File: src/rtl/mem_port_arbiter_if.sv
// Bundle of CPU-side (I/D) and memory-side signals around mem_port_arbiter.
// master = arbiter view, slave = pipeline + memory model view.
interface mem_port_arbiter_if #(
    parameter int ADDR_W = 32,
    parameter int DATA_W = 32
);
    logic              i_req;
    logic [ADDR_W-1:0] i_addr;
    logic [DATA_W-1:0] i_rdata;
    logic              i_ready;

    logic              d_req;
    logic              d_we;
    logic [ADDR_W-1:0] d_addr;
    logic [DATA_W-1:0] d_wdata;
    logic [DATA_W-1:0] d_rdata;
    logic              d_ready;

    logic              m_req;
    logic              m_we;
    logic [ADDR_W-1:0] m_addr;
    logic [DATA_W-1:0] m_wdata;
    logic [DATA_W-1:0] m_rdata;
    logic              m_ack;

    logic              stall;

    modport master (
        input  i_req, i_addr, d_req, d_we, d_addr, d_wdata, m_rdata, m_ack,
        output i_rdata, i_ready, d_rdata, d_ready,
        output m_req, m_we, m_addr, m_wdata, stall
    );

    modport slave (
        output i_req, i_addr, d_req, d_we, d_addr, d_wdata, m_rdata, m_ack,
        input  i_rdata, i_ready, d_rdata, d_ready,
        input  m_req, m_we, m_addr, m_wdata, stall
    );
endinterface

File: src/rtl/mem_port_arbiter.sv
// Shares one variable-latency single-port memory between fetch (I) and data (D) ports.
// Define ARB_FAIR_EN to bound consecutive D grants while I waits (MAX_D_STREAK).
module mem_port_arbiter #(
    parameter int ADDR_W       = 32,
    parameter int DATA_W       = 32,
    parameter int MAX_D_STREAK = 4
) (
    input  logic               clk,
    input  logic               rst,
    mem_port_arbiter_if.master bus
);

    typedef enum logic [1:0] {
        IDLE,
        BUSY_I,
        BUSY_D,
        RESP
    } state_t;

    if (MAX_D_STREAK < 1 || MAX_D_STREAK > 15) begin : g_bad_streak
        $error("MAX_D_STREAK must be in 1..15");
    end

    state_t            state, state_nxt;
    logic              m_req_nxt;
    logic              m_we_nxt;
    logic [ADDR_W-1:0] m_addr_nxt;
    logic [DATA_W-1:0] m_wdata_nxt;
    logic              i_ready_nxt;
    logic              d_ready_nxt;
    logic [DATA_W-1:0] i_rdata_nxt;
    logic [DATA_W-1:0] d_rdata_nxt;
    logic              grant_i;
    logic              grant_d;

`ifdef ARB_FAIR_EN
    logic [3:0] streak, streak_nxt;
    logic       i_starved;

    // I has waited through MAX_D_STREAK back-to-back D grants: it goes next.
    assign i_starved = bus.i_req && (streak == 4'(MAX_D_STREAK));
    assign grant_d   = bus.d_req && !i_starved;
`else
    // D is the older instruction in the pipeline, so it always wins.
    assign grant_d   = bus.d_req;
`endif
    assign grant_i   = bus.i_req && !grant_d;

    assign bus.stall = (bus.i_req && !bus.i_ready) || (bus.d_req && !bus.d_ready);

    always_comb begin
        // NOTE: every variable gets a default before the case so no path leaves it unassigned (no latch).
        state_nxt   = state;
        m_req_nxt   = bus.m_req;
        m_we_nxt    = bus.m_we;
        m_addr_nxt  = bus.m_addr;
        m_wdata_nxt = bus.m_wdata;
        i_ready_nxt = 1'b0;
        d_ready_nxt = 1'b0;
        i_rdata_nxt = bus.i_rdata;
        d_rdata_nxt = bus.d_rdata;
`ifdef ARB_FAIR_EN
        streak_nxt  = streak;
`endif

        unique case (state)
            IDLE: begin
                if (grant_d) begin
                    state_nxt   = BUSY_D;
                    m_req_nxt   = 1'b1;
                    m_we_nxt    = bus.d_we;
                    m_addr_nxt  = bus.d_addr;
                    m_wdata_nxt = bus.d_wdata;
`ifdef ARB_FAIR_EN
                    streak_nxt  = bus.i_req ? streak + 4'd1 : 4'd0;
`endif
                end else if (grant_i) begin
                    state_nxt   = BUSY_I;
                    m_req_nxt   = 1'b1;
                    m_we_nxt    = 1'b0;
                    m_addr_nxt  = bus.i_addr;
`ifdef ARB_FAIR_EN
                    streak_nxt  = 4'd0;
`endif
                end
            end

            BUSY_I: begin
                if (bus.m_ack) begin
                    state_nxt   = RESP;
                    m_req_nxt   = 1'b0;
                    m_we_nxt    = 1'b0;
                    i_ready_nxt = 1'b1;
                    i_rdata_nxt = bus.m_rdata;
                end
            end

            BUSY_D: begin
                if (bus.m_ack) begin
                    state_nxt   = RESP;
                    m_req_nxt   = 1'b0;
                    m_we_nxt    = 1'b0;
                    d_ready_nxt = 1'b1;
                    // A store leaves the last load result visible on d_rdata.
                    if (!bus.m_we) begin
                        d_rdata_nxt = bus.m_rdata;
                    end
                end
            end

            // Ready is high for this single cycle; requests are looked at again in IDLE.
            RESP: state_nxt = IDLE;

            default: state_nxt = IDLE;
        endcase
    end

    always_ff @(posedge clk) begin
        // NOTE: non-blocking assignments so every register samples pre-edge values.
        if (rst) begin
            state       <= IDLE;
            bus.m_req   <= 1'b0;
            bus.m_we    <= 1'b0;
            bus.m_addr  <= '0;
            bus.m_wdata <= '0;
            bus.i_ready <= 1'b0;
            bus.d_ready <= 1'b0;
            bus.i_rdata <= '0;
            bus.d_rdata <= '0;
`ifdef ARB_FAIR_EN
            streak      <= 4'd0;
`endif
        end else begin
            state       <= state_nxt;
            bus.m_req   <= m_req_nxt;
            bus.m_we    <= m_we_nxt;
            bus.m_addr  <= m_addr_nxt;
            bus.m_wdata <= m_wdata_nxt;
            bus.i_ready <= i_ready_nxt;
            bus.d_ready <= d_ready_nxt;
            bus.i_rdata <= i_rdata_nxt;
            bus.d_rdata <= d_rdata_nxt;
`ifdef ARB_FAIR_EN
            streak      <= streak_nxt;
`endif
        end
    end

endmodule

File: src/flat_wrapper.sv
// flat-port wrapper written by rule: the top's interface ports become plain ports
module mem_port_arbiter_flat 
#(
    parameter int ADDR_W       = 32,
    parameter int DATA_W       = 32,
    parameter int MAX_D_STREAK = 4
)
  (clk, rst, bus_i_req, bus_i_addr, bus_d_req, bus_d_we, bus_d_addr, bus_d_wdata, bus_m_rdata, bus_m_ack, bus_i_rdata, bus_i_ready, bus_d_rdata, bus_d_ready, bus_m_req, bus_m_we, bus_m_addr, bus_m_wdata, bus_stall);
  mem_port_arbiter_if #(.ADDR_W(ADDR_W), .DATA_W(DATA_W)) bus_i ();
  input  logic clk;
  input  logic rst;
  input wire logic [$bits(bus_i.i_req)-1:0] bus_i_req;
  input wire logic [$bits(bus_i.i_addr)-1:0] bus_i_addr;
  input wire logic [$bits(bus_i.d_req)-1:0] bus_d_req;
  input wire logic [$bits(bus_i.d_we)-1:0] bus_d_we;
  input wire logic [$bits(bus_i.d_addr)-1:0] bus_d_addr;
  input wire logic [$bits(bus_i.d_wdata)-1:0] bus_d_wdata;
  input wire logic [$bits(bus_i.m_rdata)-1:0] bus_m_rdata;
  input wire logic [$bits(bus_i.m_ack)-1:0] bus_m_ack;
  output wire logic [$bits(bus_i.i_rdata)-1:0] bus_i_rdata;
  output wire logic [$bits(bus_i.i_ready)-1:0] bus_i_ready;
  output wire logic [$bits(bus_i.d_rdata)-1:0] bus_d_rdata;
  output wire logic [$bits(bus_i.d_ready)-1:0] bus_d_ready;
  output wire logic [$bits(bus_i.m_req)-1:0] bus_m_req;
  output wire logic [$bits(bus_i.m_we)-1:0] bus_m_we;
  output wire logic [$bits(bus_i.m_addr)-1:0] bus_m_addr;
  output wire logic [$bits(bus_i.m_wdata)-1:0] bus_m_wdata;
  output wire logic [$bits(bus_i.stall)-1:0] bus_stall;
  assign bus_i.i_req = bus_i_req;
  assign bus_i.i_addr = bus_i_addr;
  assign bus_i.d_req = bus_d_req;
  assign bus_i.d_we = bus_d_we;
  assign bus_i.d_addr = bus_d_addr;
  assign bus_i.d_wdata = bus_d_wdata;
  assign bus_i.m_rdata = bus_m_rdata;
  assign bus_i.m_ack = bus_m_ack;
  assign bus_i_rdata = bus_i.i_rdata;
  assign bus_i_ready = bus_i.i_ready;
  assign bus_d_rdata = bus_i.d_rdata;
  assign bus_d_ready = bus_i.d_ready;
  assign bus_m_req = bus_i.m_req;
  assign bus_m_we = bus_i.m_we;
  assign bus_m_addr = bus_i.m_addr;
  assign bus_m_wdata = bus_i.m_wdata;
  assign bus_stall = bus_i.stall;
  mem_port_arbiter #(.ADDR_W(ADDR_W), .DATA_W(DATA_W), .MAX_D_STREAK(MAX_D_STREAK)) u_core (.clk(clk), .rst(rst), .bus(bus_i));
endmodule
File: config.mk
export PLATFORM = asap7
export DESIGN_NAME = mem_port_arbiter_flat
export DESIGN_NICKNAME = d
export VERILOG_FILES = /design/src/rtl/mem_port_arbiter_if.sv /design/src/rtl/mem_port_arbiter.sv /design/src/flat_wrapper.sv
export SDC_FILE = /design/constraint.sdc
export NUM_CORES = 1
export LEC_CHECK = 0
export BUFFER_PORTS_ARGS = -buffer_cell BUFx4_ASAP7_75t_R
export CORE_MARGIN = 1
export CORE_UTILIZATION = 33
export CORNER = WC
export DETAILED_ROUTE_END_ITERATION = 8
export GPL_ROUTABILITY_DRIVEN = 0
export PLACE_DENSITY_LB_ADDON = 0.15
export RECOVER_POWER = 25
export SYNTH_ARGS = -nofsm -noshare
export SYNTH_HDL_FRONTEND = slang
export SYNTH_SLANG_ARGS = --single-unit
File: constraint.sdc
# times in ps, capacitances in fF
create_clock -name clk -period 740 [get_ports clk]
set_input_delay 37 -clock clk [delete_from_list [all_inputs] [get_ports clk]]
set_output_delay 37 -clock clk [all_outputs]
set_load 1 [all_outputs]
==> metrics.md, run 1 <==
| Metric | Value |
|---|---|
| Worst-path clk slew | 23 ps |
| Fin crit share | 66.7% |
| DIE AREA | 353 µm² |
| Logic pwr share | 23.3% |
| Post-CTS Setup Bufs | 0 |
| Die Y | 18.8 µm |
| Clk buf depth | 2 |
| CTS tree | done |
| H-tree depth | 4 |
| Crit Path Category | reg -> reg |
| Leakage power | 1940 nW |
| Average size of a mapped cell | 0.122 µm² |
| Outcome | completed |
| Fmax | 2.03 GHz |
| # port buffers | 266 |
| Setup_tns | 0 ps |
| Vias | 7306 |
| Maxcap violations | 0 |
| Type of origin of the critical path | flop |
| Final setup violation count | 0 |
| Diode count | 0 |
| First-pass GRT wire length | 3.42 mm |
| IO Count | 267 |
| CTS sink cnt | 134 |
| Synth cell types | 24 |
| Grt total ovfl | 0 |
| Fin. Hold Viols | 0 |
| Reg-to-reg setup timing slack | 246 ps |
| RSZ-0062 raised after global routing | false |
| Post-DP HPWL | 1.51 mm |
| Drt drc | 0 |
| P_sw | 0.130 mW |
| Core ar. | 276 µm² |
| TritonCTS buffer count | 17 |
| Fill cell total of the finished layout | 1467 |
| Ys Warns | 1 |
| Worst skew pair latency | 121 ps |
| Flop pwr share | 36.5% |
| Critical Path RT | 841 ps |
| Drt via density | 5.75 |
| Max-slew headroom at the worst pin | 23.2% |
| Pin count of the biggest net entering global routing | 67 |
| Max Clock Skew | 6.92 ps |
| Post-route ant nets | 0 |
| Hold slack | 3.40 ps |
| Net Sw Frac | 23.7% |
| Clk pwr share | 40.2% |
| Post-synthesis net count | 896 |
| CTS Root Cell | BUFx4 |
| Layout cell share with drive strength beyond 1 | 58.4% |
| Reg2reg path depth | 5 |
| Maximum vdd drop | 1360 µV |
| Die W | 18.8 µm |
| Sequential-to-total area share from yosys stat | 42.0% |
| Place WS | 274 ps |
| Seq cells post-synth | 134 |
| Max FO, Critical Path | 36 |
| Number of global-route vias before repair | 7223 |
| Min Tclk post-route | 494 ps |
| Total global-route track usage | 7.56% |
| Fin. max-slew vios | 0 |
| Post-Syn Instances | 762 |
| Initial Util | 33.7% |
| Worst Hold Class | in -> reg |
| CP arrival | 595 ps |
| TritonRoute pass-1 iters | 4 |
| P&R area growth vs syn | 46.0% |
| Internal Dissipation | 0.418 mW |
| WL per Instance | 1.75 µm |
| Worst Tran Pin Value | 246 ps |
| Fin worst setup slack | 246 ps |
| Total Power | 0.551 mW |
| 1st-iter DRT viols | 138 |
| Netlist Area Pre-Place | 92.9 µm² |
| Row cnt | 61 |
| Nets | 1269 |
| Hold depth | 3 |
| Total wire length | 2.22 mm |
| Crit end category | flop |
| P per Cell Area | 4060 mW/mm² |
[layout make-up]
type                       count  area [µm²]  share of cell area (%)
sequential                   134        39.1                    28.8
clock buffer                  26        6.30                    4.64
timing repair buffer         502        44.5                    32.8
inverter                     169        7.44                    5.48
multi-input combinational    311        34.0                    25.1
clock inverter                 6       0.846                   0.623
tap                          122        3.56                    2.62
[critical path, stage by stage (launching register included)]
cell,delay (ps)
DFFHQNx1,108
AND2x4,85
OAI21x1,114
BUFx3,91
AOI211x1,29
BUFx2,37
[what timing repair did]
action	CTS	global route
resized for setup	0	0
endpoints found under the hold margin	131	22
hold buffers	210	19
[power groups by stage]
stage | registers, mW | logic [mW] | clock network, mW
final | 0.201 | 0.128 | 0.222
after detailed placement | 0.206 | 0.107 | 0
after global routing | 0.202 | 0.135 | 0.230
after CTS | 0.201 | 0.127 | 0.225
after floorplan | 0.206 | 0.0733 | 0
after global placement | 0.207 | 0.107 | 0
[Yosys cell counts]
library cell	count	area (µm²)
AND2x2	1	0.0875
AND2x4	1	0.146
AND3x1	1	0.0875
AND4x1	1	0.102
AO21x1	34	2.97
AO22x1	1	0.131
AO32x1	1	0.117
AOI211x1	32	5.60
AOI21x1	1	0.117
BUFx12f	3	0.787
BUFx2	102	7.44
BUFx3	35	3.06
BUFx4f	2	0.233
BUFx6f	6	0.875
DFFHQNx1	134	39.1
INVx1	166	7.26
INVx2	3	0.175
NAND2x1	98	8.57
NOR2x1	3	0.262
OA211x2	128	14.9
OA21x2	4	0.408
OAI21x1	2	0.233
OR3x1	2	0.175
OR4x1	1	0.102
[cell usage in the layout, fill, tap and decap left out, types with 2 or more instances in the layout]
| cell type | n |
|---|---|
| BUFx4 | 267 |
| BUFx2 | 232 |
| INVx1 | 167 |
| DFFHQNx1 | 134 |
| OA211x2 | 128 |
| NAND2x1 | 98 |
| AO21x1 | 34 |
| AOI211x1 | 32 |
| BUFx10 | 16 |
| BUFx24 | 6 |
| OA21x2 | 4 |
| NOR2x1 | 3 |
| INVx6 | 3 |
| BUFx3 | 3 |
| OAI21x1 | 2 |
| OR3x1 | 2 |
| INVx3 | 2 |
| BUFx4f | 2 |
| BUFx5 | 2 |
[flip-flops by register name, summed over array words and instances (netlist names)]
name	flops
u_core.bus.m_req	1
u_core.bus.m_wdata	32
u_core.bus.m_addr	32
u_core.bus.d_ready	1
u_core.bus.d_rdata	32
u_core.bus.m_we	1
u_core.bus.i_ready	1
u_core.state	2
u_core.bus.i_rdata	32
[layer usage]
layer	global-route usage [%]	vias up	routed length [µm]	share of wire [%]
M2	15.9	3638	844	38
M3	14.0	427	975	44
M5	2.39	0	110	5.0
M1	-	3099	-	-
M4	5.01	142	286	13
M7	0	-	0	0
M6	0	0	0	0
[final timing paths]
path	startpoint	endpoint
max	u_core.state[0]$_SDFFE_PP0P_	u_core.bus.m_addr[8]$_SDFFE_PP0P_
min reg2reg	u_core.bus.m_addr[26]$_SDFFE_PP0P_	u_core.bus.m_addr[26]$_SDFFE_PP0P_
max reg2reg	u_core.state[0]$_SDFFE_PP0P_	u_core.bus.m_addr[8]$_SDFFE_PP0P_
min	bus_d_req	u_core.state[1]$_SDFFE_PP0P_
[per-stage QoR]
stage	util, %	instances	area, µm²
after floorplan	-	762	92.9
after global routing	49.2	1270	136
after detailed placement	40.6	1009	112
after global placement	40.6	1009	112
final	49.2	1270	136
after CTS	48.7	1251	134
[logic make-up (layout without fill, tap and decap cells)]
| kind of cell | count (synthesis) | in the layout | synth area share, % |
|---|---|---|---|
| buf+inv | 317 | 703 | 21.3 |
| flops | 134 | 134 | 42.0 |
| compound gates | 203 | 203 | 26.4 |
| simple gates | 108 | 108 | 10.3 |
Power figures use the tool's default switching activity.
==> inputs of run 2 (changes only) <==
- clock period: 740 -> 510 ps (I/O delays scaled with it)
==> metrics.md, run 2 (synthesis results as in run 1) <==
| Metric | Value |
|---|---|
| Setup_tns | 0 ps (unchanged) |
| Worst-path clk slew | 24 ps (about the same) |
| Fin. Hold Viols | 0 (unchanged) |
| Reg2reg path depth | 5 (unchanged) |
| Fill cell total of the finished layout | 1471 (+0.27%) |
| Critical Path, Cell by Cell | INVx1, OR4x1, BUFx5, NAND2x1, OA211x2 |
| Inst Count DP | 1014 (+0.50%) |
| Hold depth | 5 (+2) |
| Clk buf depth | 2 (unchanged) |
| Number of global-route vias before repair | 7321 (+1.4%) |
| Max Clock Skew | 6.73 ps (-0.189 ps) |
| P&R area growth vs syn | 47.7% |
| First-pass GRT wire length | 3.51 mm (+2.8%) |
| Outcome | completed |
| Min Tclk post-route | 434 ps (-60.1 ps) |
| IO Count | 267 (unchanged) |
| Max-slew headroom at the worst pin | 28.5% (+5.3 points) |
| WL per Instance | 1.73 µm (-0.89%) |
| CTS tree | done |
| Drt drc | 0 (unchanged) |
| Crit Path Category | reg -> reg |
| Most frequent cells in the layout | BUFx4, BUFx2, INVx1 |
| Critical path's slowest cell | DFFHQNx1 |
| Die Y | 18.8 µm (unchanged) |
| CP arrival | 532 ps (-63 ps) |
| Max FO, Critical Path | 64 (+78%) |
| Layout cell share with drive strength beyond 1 | 59.3% (+0.96 points) |
| Vias | 7560 (+3.5%) |
| Worst skew pair latency | 121 ps (about the same) |
| Total global-route track usage | 7.74% (+0.18 points) |
| CTS Root Cell | BUFx4 |
| Final Instance Count excl. Fillers | 1297 (+2.1%) |
| Worst Hold Class | in -> reg |
| Crit path largest cell delay | 109 ps (-6 ps) |
| # port buffers | 266 (unchanged) |
| Fin. max-slew vios | 0 (unchanged) |
| Pin count of the biggest net entering global routing | 65 (-3.0%) |
| Critical Path RT | 608 ps (-233 ps) |
| DR WL M3 | 971 µm (-0.41%) |
| DIE AREA | 353 µm² (unchanged) |
| Wire length on M2 | 880 µm (+4.3%) |
| Fmax | 2.31 GHz (+14%) |
| Nets | 1296 (+2.1%) |
| CP top delay family | flip-flops |
| Leakage power | 1950 nW (+0.63%) |
| Maximum vdd drop | 1760 µV (+30%) |
| Post-CTS sizing | 0 (unchanged) |
| Critical path depth | 5 (unchanged) |
| Crit end category | flop |
| Buffers and inverters on the worst path | 2 (unchanged) |
| Grt total ovfl | 0 (unchanged) |
| Worst Tran Pin Value | 229 ps (-16.9 ps) |
| P per Cell Area | 5620 mW/mm² (+39%) |
| 1st-iter DRT viols | 197 (+43%) |
| Die W | 18.8 µm (unchanged) |
| Maxcap violations | 0 (unchanged) |
| TritonCTS buffer count | 17 (unchanged) |
| Register area | 39.1 µm² (unchanged) |
| TritonRoute pass-1 iters | 3 (-1) |
| Wire length on M4 | 276 µm (-3.5%) |
| H-tree depth | 4 (unchanged) |
| Final setup violation count | 0 (unchanged) |
| Row cnt | 61 (unchanged) |
| Drt via density | 5.83 (+1.3%) |
| Initial Util | 33.7% (unchanged) |
| Post-route ant nets | 0 (unchanged) |
| Area of the multi-input gates | 34.0 µm² (unchanged) |
| RSZ-0062 raised after global routing | false |
| Most common cell after layout, fill and taps aside | BUFx4 |
| Type of origin of the critical path | flop |
| Core ar. | 276 µm² (unchanged) |
| CTS sink cnt | 134 (unchanged) |
| Diode count | 0 (unchanged) |
| Fin crit share | 85.0% (+18 points) |
| Post-DP HPWL | 1.53 mm (+1.5%) |
| Total wire length | 2.24 mm (+1.2%) |
-- run 2: layer usage --
layer	GRT usage, %	share of wire (%)	up-vias
M4	4.66	12	142
M5	2.61	5.1	0
M6	0	0	0
M3	14.2	43	426
M2	16.7	39	3839
M7	0	0	-
M1	-	-	3153
-- run 2: layout make-up --
class                           count  area share, %
Clock buffer                       24           3.92
Clock inverter                      8          0.892
Inverter                          169           5.42
Multi-Input combinational cell    311           24.8
Sequential cell                   134           28.5
Tap cell                          122           2.59
Timing Repair Buffer              529           33.9
-- run 2: power by group --
part | switching, mW | internal, mW
registers | 0.0123 | 0.279
clock network | 0.108 | 0.183
logic | 0.0701 | 0.117
total | 0.191 | 0.579
-- run 2: worst paths after layout --
path,endpoint,slack [ps],startpoint
worst min-delay path,u_core.bus.m_addr[30]$_SDFFE_PP0P_,4,bus_i_addr[30]
worst min register to register,u_core.bus.m_req$_SDFFE_PP0P_,100,u_core.bus.m_req$_SDFFE_PP0P_
worst max-delay path,u_core.bus.d_rdata[31]$_SDFFE_PP0P_,76,u_core.state[0]$_SDFFE_PP0P_
worst max register to register,u_core.bus.d_rdata[31]$_SDFFE_PP0P_,76,u_core.state[0]$_SDFFE_PP0P_
-- run 2: metrics by stage --
step           worst slack [ps]  hold WS [ps]  util, %  area, µm²  total power, mW
2_1_floorplan               141          51.9        -       92.9            0.404
5_1_grt                    60.2          1.42     49.8        137            0.797
3_5_place_dp                110          84.7     40.8        112            0.456
4_1_cts                    75.4         -28.6     48.7        134            0.771
6_report                   76.3          3.90     49.8        137            0.772
3_3_place_gp                115          85.0     40.8        112            0.456
-- run 2: timing repair --
item                                   in CTS  in global routing
hold buffers                              210                 41
endpoints found under the hold margin     133                 11
setup buffers                               0                  0
-- run 2: worst reg2reg max path: cells and delay by family (launching register included) --
kind                   cells  stage delay [ps]
AOI/OAI and AO/OA          1               46
buffers and inverters      2              106
DFF                        1              109
and+or+nand+nor            2              151
==> inputs of run 3 (changes only) <==
- CORE_ASPECT_RATIO: not set -> 1.25
- CORE_UTILIZATION: 33 -> 43
- clock period: 510 -> 450 ps (I/O delays scaled with it)
==> metrics.md, run 3 (synthesis results as in run 1) <==
| Metric | Value |
|---|---|
| Outcome | completed |
| Row cnt | 60 (-1.6%) |
| Grt total ovfl | 0 (unchanged) |
| WL per Instance | 1.71 µm (-1.3%) |
| Wire length on M2 | 816 µm (-7.3%) |
| Worst skew pair latency | 121 ps (about the same) |
| Post-CTS sizing | 0 (unchanged) |
| Crit end category | flop |
| Critical path's slowest cell | DFFHQNx1 |
| Core ar. | 213 µm² (-23%) |
| Critical Path RT | 551 ps (-57 ps) |
| Total wire length | 2.23 mm (-0.62%) |
| Final setup violation count | 0 (unchanged) |
| Die W | 15.2 µm (-19%) |
| First-pass GRT wire length | 3.46 mm (-1.7%) |
| Max-slew headroom at the worst pin | 35.6% (+7.2 points) |
| Most common cell after layout, fill and taps aside | BUFx4 |
| Max FO, Critical Path | 17 (-73%) |
| Min Tclk post-route | 408 ps (-25.9 ps) |
| CP top delay family | compound AO/OA/AOI/OAI gates |
| Vias | 7653 (+1.2%) |
| Clk buf depth | 2 (unchanged) |
| P per Cell Area | 6280 mW/mm² (+12%) |
| Critical Path, Cell by Cell | AND2x4, OA21x2, OA211x2, BUFx2, AOI211x1, BUFx2 |
| Worst Hold Class | in -> reg |
| Wire length on M4 | 245 µm (-11%) |
| Fin. max-slew vios | 0 (unchanged) |
| # port buffers | 266 (unchanged) |
| TritonRoute pass-1 iters | 4 (+1) |
| P&R area growth vs syn | 48.0% |
| Drt via density | 5.86 (+0.53%) |
| Fill cell total of the finished layout | 1131 (-23%) |
| Maxcap violations | 0 (unchanged) |
| CP arrival | 509 ps (-23 ps) |
| Crit path top cell by count | BUFx2 |
| DR WL M3 | 1.04 mm (+7.3%) |
| Crit path largest cell delay | 107 ps (about the same) |
| Die Y | 18.4 µm (-1.8%) |
| TritonCTS buffer count | 17 (unchanged) |
| Register area | 39.1 µm² (unchanged) |
| Layout cell share with drive strength beyond 1 | 59.7% (+0.38 points) |
| Fin crit share | 90.6% (+5.6 points) |
| RSZ-0062 raised after global routing | false |
| Total global-route track usage | 9.46% (+1.7 points) |
| Final Util | 64.7% (+15 points) |
| CTS sink cnt | 134 (unchanged) |
| Post-route ant nets | 0 (unchanged) |
| Initial Util | 43.7% (+10 points) |
| Fin. Hold Viols | 0 (unchanged) |
| Pin count of the biggest net entering global routing | 86 (+32%) |
| IO Count | 267 (unchanged) |
| Fmax | 2.45 GHz (+6.4%) |
| Post-CTS Setup Bufs | 0 (unchanged) |
| DIE AREA | 279 µm² (-21%) |
| Number of global-route vias before repair | 7210 (-1.5%) |
| Area of the multi-input gates | 34.1 µm² (+0.30%) |
| Worst-path clk slew | 22 ps (-2 ps) |
| Diode count | 0 (unchanged) |
| Drt drc | 0 (unchanged) |
| Setup_tns | 0 ps (unchanged) |
| Nets | 1309 (+1.0%) |
| Crit Path Category | reg -> reg |
| Post-DP HPWL | 1.45 mm (-5.4%) |
| CTS Root Cell | BUFx4 |
| Most frequent cells in the layout | BUFx4, BUFx2, INVx1 |
| 1st-iter DRT viols | 160 (-19%) |
| CTS tree | done |
| Area after DPL | 112 µm² (about the same) |
| H-tree depth | 4 (unchanged) |
| Layout Cell Area excl Fill | 138 µm² (+0.21%) |
| Worst Tran Pin Value | 206 ps (-22.9 ps) |
| Buffers and inverters on the worst path | 2 (unchanged) |
| Type of origin of the critical path | flop |
| Maximum vdd drop | 2330 µV (+32%) |
| Max Clock Skew | 6.87 ps (+0.140 ps) |
| Leakage power | 1960 nW (+0.63%) |
==> run 3: area by class of cell <==
cell class | count | share of cell area [%]
Tap cell | 120 | 2.54
Multi-Input combinational cell | 312 | 24.8
Clock inverter | 7 | 0.434
Inverter | 169 | 5.40
Timing Repair Buffer | 541 | 34.6
Sequential cell | 134 | 28.4
Clock buffer | 23 | 3.85
==> run 3: power by group <==
part | switching [mW] | total [mW] | internal, mW | leakage (nW)
sequential | 0.0140 | 0.331 | 0.316 | 364
clock | 0.114 | 0.317 | 0.202 | 122
combinational | 0.0809 | 0.216 | 0.134 | 1480
==> run 3: through the flow <==
stage	cells	worst slack [ps]	total power [mW]	hold WS [ps]
global route	1306	28.3	0.889	2.73
finish	1306	42.2	0.864	8.98
detailed placement	1012	63.8	0.516	84.8
global placement	1012	68.9	0.515	85.2
CTS	1254	13.7	0.859	-27.3
floorplan	762	80.5	0.458	48.9
==> run 3: worst paths after layout <==
check	from	endpoint	slack, ps	cells after the start
hold reg to reg	u_core.bus.m_req$_SDFFE_PP0P_	u_core.bus.m_req$_SDFFE_PP0P_	101	2
hold / removal	bus_m_ack	u_core.bus.m_req$_SDFFE_PP0P_	9	5
setup reg to reg	u_core.state[1]$_SDFFE_PP0P_	u_core.bus.m_addr[18]$_SDFFE_PP0P_	42	6
setup / recovery	u_core.state[1]$_SDFFE_PP0P_	u_core.bus.m_addr[18]$_SDFFE_PP0P_	42	6
==> run 3: metal layers <==
layer	share of wire (%)	up-vias	track usage, %
M7	0	-	0
M6	0	0	0
M5	5.6	0	3.91
M4	11	142	5.58
M3	47	432	17.4
M2	37	3900	20.0
M1	-	3179	-
==> run 3: what timing repair did <==
action	in CTS	in global routing
hold buffers	212	51
endpoints found under the setup margin	0	17
endpoints found under the hold margin	133	16
==> run 3: worst reg2reg max path, stage delays in order (launching register included) <==
cell	delay, ps
DFFHQNx1	107
AND2x4	56
OA21x2	56
OA211x2	76
BUFx2	32
AOI211x1	22
BUFx2	39
